--- src/rtl/dram_ctrl_pkg.sv ---
// Shared types and default timing for the DRAM command sequencer.
// Holds the FSM state encoding, the default timing and geometry, and the derived widths.
package dram_ctrl_pkg;

    localparam int DEF_NUM_OF_BANKS = 8;
    localparam int DEF_NUM_OF_ROWS  = 128;
    localparam int DEF_NUM_OF_COLS  = 8;
    localparam int DEF_DATA_WIDTH   = 1;

    localparam int DEF_T_RP   = 2;
    localparam int DEF_T_RCD  = 2;
    localparam int DEF_T_CL   = 2;
    localparam int DEF_T_REFI = 256;
    localparam int DEF_T_RFC  = 4;

    // Phase counter width; every timing value must fit in it.
    localparam int CNT_W = 8;

    function automatic int clog2_min1(input int n);
        return (n <= 1) ? 1 : $clog2(n);
    endfunction

    localparam int DEF_BANK_W = clog2_min1(DEF_NUM_OF_BANKS);
    localparam int DEF_ROW_W  = clog2_min1(DEF_NUM_OF_ROWS);
    localparam int DEF_COL_W  = clog2_min1(DEF_NUM_OF_COLS);

    typedef enum logic [2:0] {
        ST_IDLE      = 3'd0,
        ST_PRECHARGE = 3'd1,
        ST_ACTIVATE  = 3'd2,
        ST_WRITE     = 3'd3,
        ST_READ      = 3'd4,
        ST_RESP      = 3'd5,
        ST_REFRESH   = 3'd6
    } state_e;

endpackage

--- src/rtl/dram_open_row_table.sv ---
// Per-bank open-row tracker.
// Classifies a bank/row lookup as hit, conflict or closed.
module dram_open_row_table
    import dram_ctrl_pkg::*;
#(
    parameter int NUM_OF_BANKS = DEF_NUM_OF_BANKS,
    parameter int BANK_W       = DEF_BANK_W,
    parameter int ROW_W        = DEF_ROW_W
) (
    input  logic              clk,
    input  logic              rst_b,
    input  logic [BANK_W-1:0] lookup_bank,
    input  logic [ROW_W-1:0]  lookup_row,
    output logic              hit,
    output logic              conflict,
    output logic              closed,
    input  logic              set_en,
    input  logic [BANK_W-1:0] set_bank,
    input  logic [ROW_W-1:0]  set_row,
    input  logic              clr_en,
    input  logic [BANK_W-1:0] clr_bank,
    input  logic              clr_all
);

    logic [NUM_OF_BANKS-1:0] valid_q, valid_d;
    logic [ROW_W-1:0]        row_q [NUM_OF_BANKS];
    logic [ROW_W-1:0]        row_d [NUM_OF_BANKS];

    always_comb begin
        valid_d = valid_q;
        row_d   = row_q;
        // A refresh closes everything and overrides any single-bank update.
        if (clr_all) begin
            valid_d = '0;
        end else begin
            if (clr_en) valid_d[clr_bank] = 1'b0;
            if (set_en) begin
                valid_d[set_bank] = 1'b1;
                row_d[set_bank]   = set_row;
            end
        end
    end

    always_ff @(posedge clk or negedge rst_b) begin
        if (!rst_b) begin
            valid_q <= '0;
            for (int i = 0; i < NUM_OF_BANKS; i++) row_q[i] <= '0;
        end else begin
            valid_q <= valid_d;
            row_q   <= row_d;
        end
    end

    always_comb begin
        closed   = !valid_q[lookup_bank];
        hit      = valid_q[lookup_bank] && (row_q[lookup_bank] == lookup_row);
        conflict = valid_q[lookup_bank] && (row_q[lookup_bank] != lookup_row);
    end

endmodule

--- src/rtl/dram_cmd_sequencer.sv ---
// Single-requester DRAM command sequencer: open-row tracking, tRP/tRCD/tCL timing,
// periodic refresh, one response per accepted request.
module dram_cmd_sequencer
    import dram_ctrl_pkg::*;
#(
    parameter int NUM_OF_BANKS = DEF_NUM_OF_BANKS,
    parameter int NUM_OF_ROWS  = DEF_NUM_OF_ROWS,
    parameter int NUM_OF_COLS  = DEF_NUM_OF_COLS,
    parameter int DATA_WIDTH   = DEF_DATA_WIDTH,
    parameter int T_RP         = DEF_T_RP,
    parameter int T_RCD        = DEF_T_RCD,
    parameter int T_CL         = DEF_T_CL,
    parameter int T_REFI       = DEF_T_REFI,
    parameter int T_RFC        = DEF_T_RFC,
    localparam int BANK_W      = clog2_min1(NUM_OF_BANKS),
    localparam int ROW_W       = clog2_min1(NUM_OF_ROWS),
    localparam int COL_W       = clog2_min1(NUM_OF_COLS)
) (
    input  logic                  clk,
    input  logic                  rst_b,
    input  logic                  req_valid,
    output logic                  req_ready,
    input  logic                  req_write,
    input  logic [BANK_W-1:0]     req_bank,
    input  logic [ROW_W-1:0]      req_row,
    input  logic [COL_W-1:0]      req_col,
    input  logic [DATA_WIDTH-1:0] req_wdata,
    output logic                  resp_valid,
    output logic [DATA_WIDTH-1:0] resp_rdata,
    output logic                  dram_bank_rw,
    output logic                  dram_buffer_rw,
    output logic [BANK_W-1:0]     dram_bank_id,
    output logic [ROW_W-1:0]      dram_rowid,
    output logic [COL_W-1:0]      dram_colid,
    output logic [DATA_WIDTH-1:0] dram_wdata,
    output logic                  dram_wdata_oe,
    input  logic [DATA_WIDTH-1:0] dram_rdata,
    output logic                  refresh_busy,
    output logic [2:0]            dbg_state
);

    localparam int REF_W = clog2_min1(T_REFI);
    localparam logic [REF_W-1:0] REFI_LAST = REF_W'(T_REFI - 1);

    // Handshake: a request transfers on a rising edge where req_valid && req_ready;
    // req_valid may be held across cycles, and the fields are sampled only on that edge.

    state_e                state_q, state_d;
    logic [CNT_W-1:0]      cnt_q, cnt_d;
    logic [REF_W-1:0]      ref_cnt_q, ref_cnt_d;
    logic                  pending_q, pending_d;
    logic                  lat_write_q, lat_write_d;
    logic [BANK_W-1:0]     lat_bank_q, lat_bank_d;
    logic [ROW_W-1:0]      lat_row_q, lat_row_d;
    logic [COL_W-1:0]      lat_col_q, lat_col_d;
    logic [DATA_WIDTH-1:0] lat_wdata_q, lat_wdata_d;
    logic                  resp_valid_q, resp_valid_d;
    logic [DATA_WIDTH-1:0] resp_rdata_q, resp_rdata_d;
    logic                  bank_rw_q, bank_rw_d;
    logic                  buffer_rw_q, buffer_rw_d;
    logic                  refresh_busy_q, refresh_busy_d;

    logic tbl_hit, tbl_conflict, tbl_closed;
    logic tbl_set, tbl_clr, tbl_clr_all;

    dram_open_row_table #(
        .NUM_OF_BANKS(NUM_OF_BANKS),
        .BANK_W      (BANK_W),
        .ROW_W       (ROW_W)
    ) u_open_rows (
        .clk        (clk),
        .rst_b      (rst_b),
        .lookup_bank(req_bank),
        .lookup_row (req_row),
        .hit        (tbl_hit),
        .conflict   (tbl_conflict),
        .closed     (tbl_closed),
        .set_en     (tbl_set),
        .set_bank   (lat_bank_q),
        .set_row    (lat_row_q),
        .clr_en     (tbl_clr),
        .clr_bank   (lat_bank_q),
        .clr_all    (tbl_clr_all)
    );

    assign req_ready = (state_q == ST_IDLE) && !pending_q;

    always_comb begin
        state_d      = state_q;
        cnt_d        = cnt_q;
        pending_d    = pending_q;
        lat_write_d  = lat_write_q;
        lat_bank_d   = lat_bank_q;
        lat_row_d    = lat_row_q;
        lat_col_d    = lat_col_q;
        lat_wdata_d  = lat_wdata_q;
        resp_rdata_d = '0;
        tbl_set      = 1'b0;
        tbl_clr      = 1'b0;
        tbl_clr_all  = 1'b0;
        ref_cnt_d    = (ref_cnt_q == REFI_LAST) ? '0 : ref_cnt_q + 1'b1;

        case (state_q)
            ST_IDLE: begin
                if (pending_q) begin
                    state_d     = ST_REFRESH;
                    cnt_d       = CNT_W'(T_RFC - 1);
                    pending_d   = 1'b0;
                    tbl_clr_all = 1'b1;
                end else if (req_valid) begin
                    lat_write_d = req_write;
                    lat_bank_d  = req_bank;
                    lat_row_d   = req_row;
                    lat_col_d   = req_col;
                    lat_wdata_d = req_wdata;
                    if (tbl_hit) begin
                        state_d = req_write ? ST_WRITE : ST_READ;
                        cnt_d   = CNT_W'(T_CL - 1);
                    end else if (tbl_closed) begin
                        state_d = ST_ACTIVATE;
                        cnt_d   = CNT_W'(T_RCD - 1);
                    end else if (tbl_conflict) begin
                        state_d = ST_PRECHARGE;
                        cnt_d   = CNT_W'(T_RP - 1);
                    end
                end
            end
            ST_PRECHARGE: begin
                if (cnt_q == '0) begin
                    tbl_clr = 1'b1;
                    state_d = ST_ACTIVATE;
                    cnt_d   = CNT_W'(T_RCD - 1);
                end else begin
                    cnt_d = cnt_q - 1'b1;
                end
            end
            ST_ACTIVATE: begin
                if (cnt_q == '0) begin
                    tbl_set = 1'b1;
                    state_d = lat_write_q ? ST_WRITE : ST_READ;
                    cnt_d   = CNT_W'(T_CL - 1);
                end else begin
                    cnt_d = cnt_q - 1'b1;
                end
            end
            ST_WRITE: state_d = ST_RESP;
            ST_READ: begin
                // Array data is captured on the edge that ends the last strobe cycle.
                if (cnt_q == '0) begin
                    state_d      = ST_RESP;
                    resp_rdata_d = dram_rdata;
                end else begin
                    cnt_d = cnt_q - 1'b1;
                end
            end
            ST_RESP: state_d = ST_IDLE;
            ST_REFRESH: begin
                if (cnt_q == '0) state_d = ST_IDLE;
                else             cnt_d   = cnt_q - 1'b1;
            end
            default: state_d = ST_IDLE;
        endcase

        // A wrap landing on the refresh-entry edge must not be lost.
        if (ref_cnt_q == REFI_LAST) pending_d = 1'b1;

        bank_rw_d      = (state_d == ST_WRITE);
        buffer_rw_d    = (state_d == ST_READ);
        resp_valid_d   = (state_d == ST_RESP);
        refresh_busy_d = (state_d == ST_REFRESH);
    end

    always_ff @(posedge clk or negedge rst_b) begin
        if (!rst_b) begin
            state_q        <= ST_IDLE;
            cnt_q          <= '0;
            ref_cnt_q      <= '0;
            pending_q      <= 1'b0;
            lat_write_q    <= 1'b0;
            lat_bank_q     <= '0;
            lat_row_q      <= '0;
            lat_col_q      <= '0;
            lat_wdata_q    <= '0;
            resp_valid_q   <= 1'b0;
            resp_rdata_q   <= '0;
            bank_rw_q      <= 1'b0;
            buffer_rw_q    <= 1'b0;
            refresh_busy_q <= 1'b0;
        end else begin
            state_q        <= state_d;
            cnt_q          <= cnt_d;
            ref_cnt_q      <= ref_cnt_d;
            pending_q      <= pending_d;
            lat_write_q    <= lat_write_d;
            lat_bank_q     <= lat_bank_d;
            lat_row_q      <= lat_row_d;
            lat_col_q      <= lat_col_d;
            lat_wdata_q    <= lat_wdata_d;
            resp_valid_q   <= resp_valid_d;
            resp_rdata_q   <= resp_rdata_d;
            bank_rw_q      <= bank_rw_d;
            buffer_rw_q    <= buffer_rw_d;
            refresh_busy_q <= refresh_busy_d;
        end
    end

    assign resp_valid     = resp_valid_q;
    assign resp_rdata     = resp_rdata_q;
    assign dram_bank_rw   = bank_rw_q;
    assign dram_wdata_oe  = bank_rw_q;
    assign dram_buffer_rw = buffer_rw_q;
    assign dram_bank_id   = lat_bank_q;
    assign dram_rowid     = lat_row_q;
    assign dram_colid     = lat_col_q;
    assign dram_wdata     = lat_wdata_q;
    assign refresh_busy   = refresh_busy_q;
    assign dbg_state      = state_q;

endmodule

--- config.mk ---
export PLATFORM = ihp-sg13g2
export DESIGN_NAME = dram_cmd_sequencer
export DESIGN_NICKNAME = d
export VERILOG_FILES = /design/src/rtl/dram_ctrl_pkg.sv /design/src/rtl/dram_open_row_table.sv /design/src/rtl/dram_cmd_sequencer.sv
export SDC_FILE = /design/constraint.sdc
export NUM_CORES = 1
export LEC_CHECK = 0
export BUFFER_PORTS_ARGS = -buffer_cell sg13g2_buf_4
export CORE_MARGIN = 20
export CORE_UTILIZATION = 55
export CTS_CLUSTER_SIZE = 5
export DETAILED_ROUTE_END_ITERATION = 16
export GPL_ROUTABILITY_DRIVEN = 0
export GPL_TIMING_DRIVEN = 0
export HOLD_SLACK_MARGIN = 0.03
export MAX_ROUTING_LAYER = Metal4
export PLACE_DENSITY_LB_ADDON = 0.12
export SYNTH_ARGS = -nofsm -noshare
export SYNTH_HDL_FRONTEND = slang
export SYNTH_SLANG_ARGS = --single-unit
export TNS_END_PERCENT = 1
--- constraint.sdc ---
create_clock -name clk -period 1.95 [get_ports clk]
set_input_delay 0.0975 -clock clk [delete_from_list [all_inputs] [get_ports clk]]
set_output_delay 0.0975 -clock clk [all_outputs]
set_load 0.01 [all_outputs]
==> flow_summary.ini, run 1 <==
[global_routing]
grt_pass1_wl_um = 24300
grt_pass1_vias = 3614
antenna_found_initial = 0
grt_max_degree = 17
grt.total_usage = 0.105
grt-ovfl-total = 0

[power]
pwr-share-clk = 0.159
leakage_nw = 422
p_seq_frac = 0.586
power.switching_w = 0.00163
finalPower_w = 0.00722
combPwrFrac = 0.255
switching_share = 0.225
powerDensity_mw_per_mm2 = 681
irDropWorstVdd_mv = 3.95
p_int_w = 0.00559

[yosys]
syn_nets = 419
ys_seq_area_frac = 0.558
ys_warn_count = 1
yosys-top-cells-area = dfrbpq_1 56%, mux2_1 17%, mux4_1 5.8%, o21ai_1 3.4%, a21oi_1 1.7%
synthDominantCellAreaShare = 0.558
ys_types = 34
syn_avg_cell_area_um2 = 22.8
yosysMostFrequentCell = dfrbpq_1
synth_commonest_cells = 104 x dfrbpq_1, 83 x mux2_1, 34 x o21ai_1
synth-seq-cells = 104
netlist_area_mm2 = 0.00912
synth_top_area_cell = dfrbpq_1
synthCells = 400
synth_ff_type = dfrbpq_1

[timing]
clock_skew_ns = 0.00492
setup_violations = 0
rsz0062_at_grt = false
max_slew_margin = 0.839
layout_setup_ws_ns = 0.247
fmax_mhz = 587
min_period_ns = 1.70
finalMaxSlewViolations = 0
period_share = 0.873
drv_fanout = 1
fin_setup_tns_ns = 0
hold_violations = 0
worst_pin_slew_ns = 0.404

[worst_hold_path]
hold_path_startpoint = req_bank[0]
min_path_type = input port to flip-flop

[critical_path]
cp_top_family = simple AND/OR/NAND/NOR gates
crit_required_ns = 2.17
cp_cell_sequence = buf_2 -> nor3_1 -> nor2b_2 -> nand2_1 -> buf_2 -> buf_2 -> buf_1 -> mux2_1
startpoint = dbg_state[0]
r2r-start = dbg_state[0]
cp_data_arrival_time_ns = 1.92
crit_path_start_kind = flip-flop
cp_max_fo = 8
worstSetupPathType = flip-flop to flip-flop
slowest_stage = nor3_1
timing.critical_path.buf_inv = 4
cpMostUsedCell = buf_2
endpoint_kind = flip-flop
max_stage_delay_ns = 0.30

[cts]
cts.sinks = 104
cts_buffer_depth = 2
root_buffer = buf_4
clkLatencyLatePin_ns = 0.34
cts_tree = done
cts_buffers = 17
htreeDepth = 4
clkTransAtPathRegs_ns = 0.04
post_cts_resized = 0

[layout]
multiInputGateArea_mm2 = 0.00349
fin_cells = 512
areaGrowthSynthToFinish_pct = 16.1
diodes = 0
register_area_mm2 = 0.00509
drive_gt1_frac = 0.166
finalNetCount = 525
final_core_utilization = 0.660
nFillCells = 715

[route]
vias = 3303
metal2Wirelength_um = 8220
drc_errors = 0
via_per_inst = 6.45
wire_per_inst_um = 30.3
metal3WireLength_um = 7150
wl_metal4_um = 138
finalWirelength_um = 15500
drt-pass1-iter-count = 4
drtIter0Drc = 224
ant_nets = 0

[floorplan]
pin_count = 43
n_tap_cell = 0
core_mm2 = 0.0160
start_util = 0.569
rows = 33
die_area_mm2 = 0.0285
fp.dieH_um = 169
die_w_um = 169

[run_status]
violations = fanout limit
status = complete, but fails checks

[placed_design]
dpl.hpwl_um = 11100
io_buffer_count = 39
pre_cts_slack_ns = 0.0349
dp.cells = 474

[job]
cap_violations = 0
==> path summary, 6_finish.rpt <==
check	endpoint	slack (ns)	depth (start not counted)
min in group asynchronous	u_open_rows.row_q[53]	0.28	3
worst max-delay path	dram_bank_id[2]	0.25	8
max in group asynchronous	dbg_state[0]	1.03	5
worst max register to register	dram_bank_id[2]	0.25	8
worst min-delay path	dram_bank_id[0]	0.08	3
worst min register to register	ref_cnt_q[7]	0.29	1
==> state kept, by name (all words and copies together) (netlist names) <==
name	cells
resp_rdata	1
dram_colid	3
dbg_state	3
lat_write_q	1
ref_cnt_q	8
dram_buffer_rw	1
resp_valid	1
dram_bank_id	3
dram_wdata	1
dram_bank_rw	1
refresh_busy	1
cnt_q	8
pending_q	1
u_open_rows.row_q	56
dram_rowid	7
u_open_rows.valid_q	8
==> layout by cell type (no fill, tap or decap), types with 2 or more instances in the layout <==
cell	count
dfrbpq_1	104
mux2_1	83
buf_4	50
buf_1	49
o21ai_1	34
inv_1	28
buf_8	18
nor2_1	17
a21oi_1	17
mux4_1	14
nand2_1	13
dlygate4sd3_1	13
nand2b_1	12
xnor2_1	9
buf_2	5
nor3_1	5
nor2b_1	5
xor2_1	5
nor4_2	4
or2_1	4
and2_1	3
a22oi_1	3
buf_16	2
nand4_1	2
or4_1	2
nand3_1	2
==> layout make-up <==
class / count / share of cell area
Inverter: 20 / 0.0103
Buffer: 33 / 0.0406
Timing Repair Buffer: 87 / 0.0975
Clock inverter: 8 / 0.00411
Sequential cell: 104 / 0.481
Clock buffer: 17 / 0.0370
Multi-Input combinational cell: 243 / 0.330
==> repair_timing <==
action	CTS	global route
setup buffers	0	0
hold buffers	13	0
endpoints found under the hold margin	13	0
==> stage by stage <==
stage,area [um2],hold slack [ns]
3_5_place_dp,9940,0.251
5_1_grt,10600,0.0597
2_1_floorplan,9120,0.181
4_1_cts,10600,0.0701
3_3_place_gp,9690,0.252
6_report,10600,0.0779
==> worst register-to-register path, stage by stage, from the launching register on <==
cell and delay, ns:
dfrbpq_1 0.19, buf_2 0.11, nor3_1 0.30, nor2b_2 0.24
nand2_1 0.08, buf_2 0.15, buf_2 0.14, buf_1 0.21
mux2_1 0.18
==> metal layers <==
layer   up-vias  GRT usage  part of all wire
Metal1     1705          -                 -
Metal4        0          0            0.0089
Metal2     1564      0.187              0.53
Metal3       34      0.122              0.46
Metal5        -          -                 0
==> power by group through the flow <==
stage                     Clock, W  Sequential, W  Combinational [W]
final                      0.00115        0.00423            0.00184
after global routing       0.00125        0.00429            0.00201
after CTS                  0.00117        0.00424            0.00185
after detailed placement         0        0.00427            0.00182
after global placement           0        0.00425            0.00172
after floorplan                  0        0.00422            0.00119
==> kinds of logic (layout without fill, tap and decap cells) <==
| group | count (synthesis) | in the layout | share of synthesized area |
|---|---|---|---|
| compound gates | 55 | 55 | 0.0559 |
| xor+xnor | 14 | 14 | 0.0223 |
| buf+inv | 53 | 165 | 0.0591 |
| flops | 104 | 104 | 0.558 |
| mux | 97 | 97 | 0.224 |
| simple gates | 77 | 77 | 0.0809 |
(Power assumes the default switching activity.)
==> inputs of run 2 (changes only) <==
--- a/config.mk
+++ b/config.mk
@@ -7,7 +7,7 @@
 export LEC_CHECK = 0
 export BUFFER_PORTS_ARGS = -buffer_cell sg13g2_buf_4
 export CORE_MARGIN = 20
-export CORE_UTILIZATION = 55
+export CORE_UTILIZATION = 53
 export CTS_CLUSTER_SIZE = 5
 export DETAILED_ROUTE_END_ITERATION = 16
 export GPL_ROUTABILITY_DRIVEN = 0
==> constraint.sdc (replaced) <==
create_clock -name clk -period 1.4 [get_ports clk]
set_input_delay 0.07 -clock clk [delete_from_list [all_inputs] [get_ports clk]]
set_output_delay 0.07 -clock clk [all_outputs]
set_load 0.01 [all_outputs]
==> run 2 against run 1 <==
Net effect:
- the run still ends with fanout limit unresolved
- total power is 41% higher
- clock power is 39% higher
- fmax is 26% higher
- clock skew is 0.00075 ns lower
- non-clock buffer count is 11 higher
- sequential share of layout area is 0.92 points lower
- setup slack worse by 0.20 ns
- critical path type unchanged
- via count is 0.79% higher
- hold slack better by 0.047 ns
==> flow_summary.ini, run 2 (same netlist as run 1, synthesis figures left out) <==
[run_status]
status = complete, but fails checks
violations = fanout limit

[global_routing]
grt.total_usage = 0.103
grt-ovfl-total = 0
grt_pass1_wl_um = 24300
antenna_found_initial = 0
grt_max_degree = 17
grt_pass1_vias = 3643

[cts]
clkTransAtPathRegs_ns = 0.04
htreeDepth = 4
root_buffer = buf_4
cts_buffer_depth = 2
clkLatencyLatePin_ns = 0.34
cts.sinks = 104
cts_tree = done
cts_buffers = 17

[route]
wire_per_inst_um = 29.6
metal2Wirelength_um = 8470
drt-pass1-iter-count = 4
vias = 3329
via_per_inst = 6.37
metal3WireLength_um = 6800
drtIter0Drc = 125
drc_errors = 0
finalWirelength_um = 15500
wl_metal4_um = 180
ant_nets = 0

[power]
p_seq_frac = 0.579
pwr-share-clk = 0.157
leakage_nw = 461
irDropWorstVdd_mv = 7.98
p_int_w = 0.00788
combPwrFrac = 0.264
powerDensity_mw_per_mm2 = 942
switching_share = 0.226
power.switching_w = 0.00230

[critical_path]
cp_max_fo = 5
max_stage_delay_ns = 0.21
timing.critical_path.buf_inv = 2
crit_path_start_kind = flip-flop
cp_top_family = simple AND/OR/NAND/NOR gates
cp_cell_sequence = nor4_2 -> buf_2 -> nand2_2 -> buf_2 -> nor4_2 -> nand2_1 -> o21ai_1 -> a21oi_1
crit_required_ns = 1.61
endpoint_kind = flip-flop
worstSetupPathType = flip-flop to flip-flop
slowest_stage = dfrbpq_1
cp_data_arrival_time_ns = 1.57

[floorplan]
core_mm2 = 0.0168
die_w_um = 171
die_area_mm2 = 0.0293
rows = 34
start_util = 0.542
n_tap_cell = 0
fp.dieH_um = 171
pin_count = 43

[timing]
max_slew_margin = 0.896
clock_skew_ns = 0.00418
min_period_ns = 1.36
rsz0062_at_grt = true
drv_fanout = 1
period_share = 0.968
hold_violations = 0
finalMaxSlewViolations = 0
worst_pin_slew_ns = 0.261
fin_setup_tns_ns = 0
fmax_mhz = 738
setup_violations = 0

[job]
cap_violations = 0

[placed_design]
dpl.hpwl_um = 11000
io_buffer_count = 39

[layout]
drive_gt1_frac = 0.203
layout_commonest_cell = dfrbpq_1
largest_reg_flops = 56
top_register = u_open_rows.row_q
layout_common_cells = 102 x dfrbpq_1, 83 x mux2_1, 51 x buf_4
diodes = 0
final_core_utilization = 0.642
areaGrowthSynthToFinish_pct = 18.4
finalNetCount = 536

[worst_hold_path]
min_path_type = input port to async pin
run 2: final timing paths:
kind / slack (ns) / depth (start not counted) / to / start
worst max register to register: 0.04 / 8 / u_open_rows.valid_q[5] / cnt_q[2]
worst min register to register: 0.28 / 1 / ref_cnt_q[0] / ref_cnt_q[0]
worst min-delay path: 0.12 / 2 / resp_rdata / rst_b
worst max-delay path: 0.04 / 8 / u_open_rows.valid_q[5] / cnt_q[2]
min in group clk: 0.21 / 4 / dram_bank_id[2] / req_bank[2]
max in group asynchronous: 0.43 / 5 / ref_cnt_q[7] / rst_b
run 2: per-layer routing:
metal | GRT usage | part of all wire | vias up
Metal4 | 0 | 0.012 | 0
Metal2 | 0.188 | 0.55 | 1564
Metal3 | 0.117 | 0.44 | 34
Metal5 | - | 0 | -
Metal1 | - | - | 1731
run 2: layout make-up:
class                           count  area (um2)
Clock inverter                      8        43.5
Multi-Input combinational cell    243        3530
Timing Repair Buffer               98        1160
Sequential cell                   104        5100
Inverter                           20         111
Fill cell                         773        6030
Clock buffer                       17         392
Buffer                             33         477
run 2: repair_timing:
action	CTS	global route
setup endpoints to repair	82	73
gates resized for setup	12	15
setup buffers	6	5
hold endpoints to repair	14	2
pin swaps	5	7
hold buffers	13	1
run 2: power groups by stage:
| stage | Clock [W] | Combinational, W | Sequential (W) |
|---|---|---|---|
| 2_1_floorplan | 0 | 0.00165 | 0.00587 |
| 3_3_place_gp | 0 | 0.00240 | 0.00591 |
| 3_5_place_dp | 0 | 0.00253 | 0.00593 |
| 4_1_cts | 0.00164 | 0.00262 | 0.00589 |
| 5_1_grt | 0.00174 | 0.00292 | 0.00598 |
| 6_report | 0.00160 | 0.00269 | 0.00589 |
run 2: per-stage QoR:
stage / std cells / area, um2 / worst slack [ns] / hold slack [ns] / power [W]
global route: 523 / 10800 / -0.0396 / 0.155 / 0.0106
finish: 523 / 10800 / 0.0448 / 0.124 / 0.0102
floorplan: 400 / 9120 / 0.131 / 0.154 / 0.00752
detailed placement: 473 / 9940 / -0.438 / 0.224 / 0.00846
CTS: 517 / 10700 / -0.0112 / 0.0499 / 0.0101
global placement: 439 / 9690 / -0.194 / 0.225 / 0.00831
==> inputs of run 3 (changes only) <==
--- a/config.mk
+++ b/config.mk
@@ -5,9 +5,10 @@
 export SDC_FILE = /design/constraint.sdc
 export NUM_CORES = 1
 export LEC_CHECK = 0
+export ABC_AREA = 1
 export BUFFER_PORTS_ARGS = -buffer_cell sg13g2_buf_4
 export CORE_MARGIN = 20
-export CORE_UTILIZATION = 53
+export CORE_UTILIZATION = 54
 export CTS_CLUSTER_SIZE = 5
 export DETAILED_ROUTE_END_ITERATION = 16
 export GPL_ROUTABILITY_DRIVEN = 0
==> run 3 against run 2 <==
Net effect:
- the run ends with fanout limit, setup timing unresolved
- first-iteration DRC count is 56% higher
- non-clock buffer count is 18 higher
- hold slack worse by 0.063 ns
- core utilization is 4.8 points higher
- fmax is 3.4% lower
- count of clock-buffer cells in the layout stayed put
- total power is 11% lower
- clock power hardly changed
- setup slack worse by 0.047 ns
- global-route usage is 2.2 points higher
- critical path type unchanged
==> flow_summary.ini, run 3 <==
[critical_path]
cp_max_fo = 8
crit_required_ns = 1.60
endpoint_kind = flip-flop
ff2ff_path_depth = 11
cp_data_arrival_time_ns = 1.61
worstSetupPathType = flip-flop to flip-flop
crit_path_start_kind = flip-flop

[floorplan]
core_mm2 = 0.0171
start_util = 0.563
die_area_mm2 = 0.0302
rows = 34
n_tap_cell = 0
fp.dieH_um = 174
pin_count = 43
die_w_um = 174

[route]
drc_errors = 0
drt-pass1-iter-count = 4
vias = 4577
ant_nets = 0
via_per_inst = 6.09
finalWirelength_um = 20100
wire_per_inst_um = 26.8
drtIter0Drc = 195

[timing]
clock_skew_ns = 0.00613
max_slew_margin = 0.898
fin_setup_tns_ns = -0.00245
layout_setup_ws_ns = -0.00245
fmax_mhz = 713
hold_violations = 0
min_period_ns = 1.40
finalMaxSlewViolations = 0
worst_pin_slew_ns = 0.255
drv_fanout = 1
rsz0062_at_grt = true
setup_violations = 1
period_share = 1.00

[global_routing]
antenna_found_initial = 0
grt_pass1_wl_um = 31200
grt_max_degree = 17
grt_pass1_vias = 4612
grt.total_usage = 0.125
grt-ovfl-total = 0

[run_status]
status = complete, but fails checks
violations = fanout limit, setup timing

[yosys]
synthDominantCellAreaShare = 0.528
yosysMostFrequentCell = nand2_1
synth_comb_area_leader = simple AND/OR/NAND/NOR gates
ys_types = 31
netlist_area_mm2 = 0.00965
synthSimpleGateAreaFrac = 0.232
synth_xor_area_frac = 0.0150
ys_warn_count = 1
syn_avg_cell_area_um2 = 16.0
yosys-top-cells-area = dfrbpq_1 53%, nand2_1 11%, o21ai_1 7.6%, nand3_1 3.8%, buf_8 3.7%
synth_compound_area_frac = 0.116
syn_nets = 623
synth_top_area_cell = dfrbpq_1
synth-seq-cells = 104
synth_commonest_cells = 145 x nand2_1, 104 x dfrbpq_1, 81 x o21ai_1
synth_ff_type = dfrbpq_1
synthCells = 604
muxShareOfSynthArea = 0.00752
ys_seq_area_frac = 0.528

[power]
p_int_w = 0.00676
switching_share = 0.251
pwr-share-clk = 0.178
irDropWorstVdd_mv = 14.0
power.switching_w = 0.00226
powerDensity_mw_per_mm2 = 763
combPwrFrac = 0.248
leakage_nw = 418
p_seq_frac = 0.573

[placed_design]
dpl.hpwl_um = 14600
pre_cts_slack_ns = -0.513
io_buffer_count = 40
dpl-instance-area_mm2 = 0.0105

[layout]
stdcell_area_mm2 = 0.0118
final_core_utilization = 0.690
nFillCells = 819
drive_gt1_frac = 0.196
finalNetCount = 764
largest_reg_flops = 56
areaGrowthSynthToFinish_pct = 22.5
layout_common_cells = 143 x nand2_1, 101 x dfrbpq_1, 81 x o21ai_1
layout_commonest_cell = nand2_1
top_register = u_open_rows.row_q
diodes = 0

[job]
cap_violations = 0

[cts]
clkLatencyLatePin_ns = 0.34
root_buffer = buf_4
cts_buffers = 17
htreeDepth = 4
clkTransAtPathRegs_ns = 0.04
cts_buffer_depth = 2
cts_tree = done
cts.sinks = 104

[worst_hold_path]
min_path_type = input port to async pin
==> run 3: through the flow <==
step / power, W / hold slack (ns) / instances
3_5_place_dp: 0.00725 / 0.240 / 687
6_report: 0.00902 / 0.0617 / 751
2_1_floorplan: 0.00638 / 0.167 / 604
3_3_place_gp: 0.00713 / 0.235 / 644
4_1_cts: 0.00895 / 0.0472 / 744
5_1_grt: 0.00943 / 0.0540 / 751
==> run 3: area by class of cell <==
class	instances	area (um2)	area share
clock inverters	8	43.5	0.00368
flip-flops and latches	104	5100	0.431
repair buffers	123	1710	0.144
clock buffers	17	392	0.0331
multi-input cells	405	3610	0.306
plain buffers	26	552	0.0466
inverters	68	417	0.0353
==> run 3: what timing repair did <==
item | 4_1_cts | 5_1_grt
hold endpoints to repair | 16 | 0
gates resized for setup | 34 | 35
setup buffers | 19 | 7
pin swaps | 8 | 11
hold buffers | 15 | 0
endpoints found under the setup margin | 76 | 84
==> run 3: cells by family (layout without fill, tap and decap cells) <==
| logic type | Yosys count | after routing |
|---|---|---|
| xor+xnor | 10 | 10 |
| compound gates | 120 | 120 |
| buf+inv | 95 | 242 |
| mux | 4 | 4 |
| simple gates | 271 | 271 |
| flops | 104 | 104 |
==> run 3: path summary, 6_finish.rpt <==
kind | startpoint | end | slack, ns
setup / recovery | cnt_q[0] | u_open_rows.row_q[43] | -0.002
setup reg to reg | cnt_q[0] | u_open_rows.row_q[43] | -0.002
max in group asynchronous | rst_b | dbg_state[2] | 0.48
hold reg to reg | ref_cnt_q[0] | ref_cnt_q[0] | 0.27
hold / removal | rst_b | cnt_q[5] | 0.06
min in group clk | req_valid | dbg_state[2] | 0.07
==> run 3: power groups by stage <==
stage          combinational [W]  sequential, W  clock, W
6_report                 0.00224        0.00517   0.00161
3_3_place_gp             0.00194        0.00519         0
2_1_floorplan            0.00119        0.00519         0
3_5_place_dp             0.00204        0.00521         0
4_1_cts                  0.00214        0.00516   0.00164
5_1_grt                  0.00247        0.00522   0.00174
==> run 3: metal layers <==
| metal | routed length [um] | up-vias | part of all wire | global-route usage |
|---|---|---|---|---|
| Metal2 | 10200 | 2124 | 0.50 | 0.223 |
| Metal3 | 9130 | 137 | 0.45 | 0.145 |
| Metal1 | - | 2316 | - | - |
| Metal5 | 0 | - | 0 | - |
| Metal4 | 840 | 0 | 0.042 | 0.00254 |
==> run 3: worst max-delay path, cell delays in order, from the launching register on <==
cell and delay, ns:
dfrbpq_2 0.19, nor3_2 0.12, nand2b_2 0.08, nor2_2 0.07
nand4_1 0.11, buf_4 0.12, nor2b_2 0.11, buf_8 0.12
nand2_2 0.09, buf_8 0.11, buf_16 0.08, o21ai_1 0.09
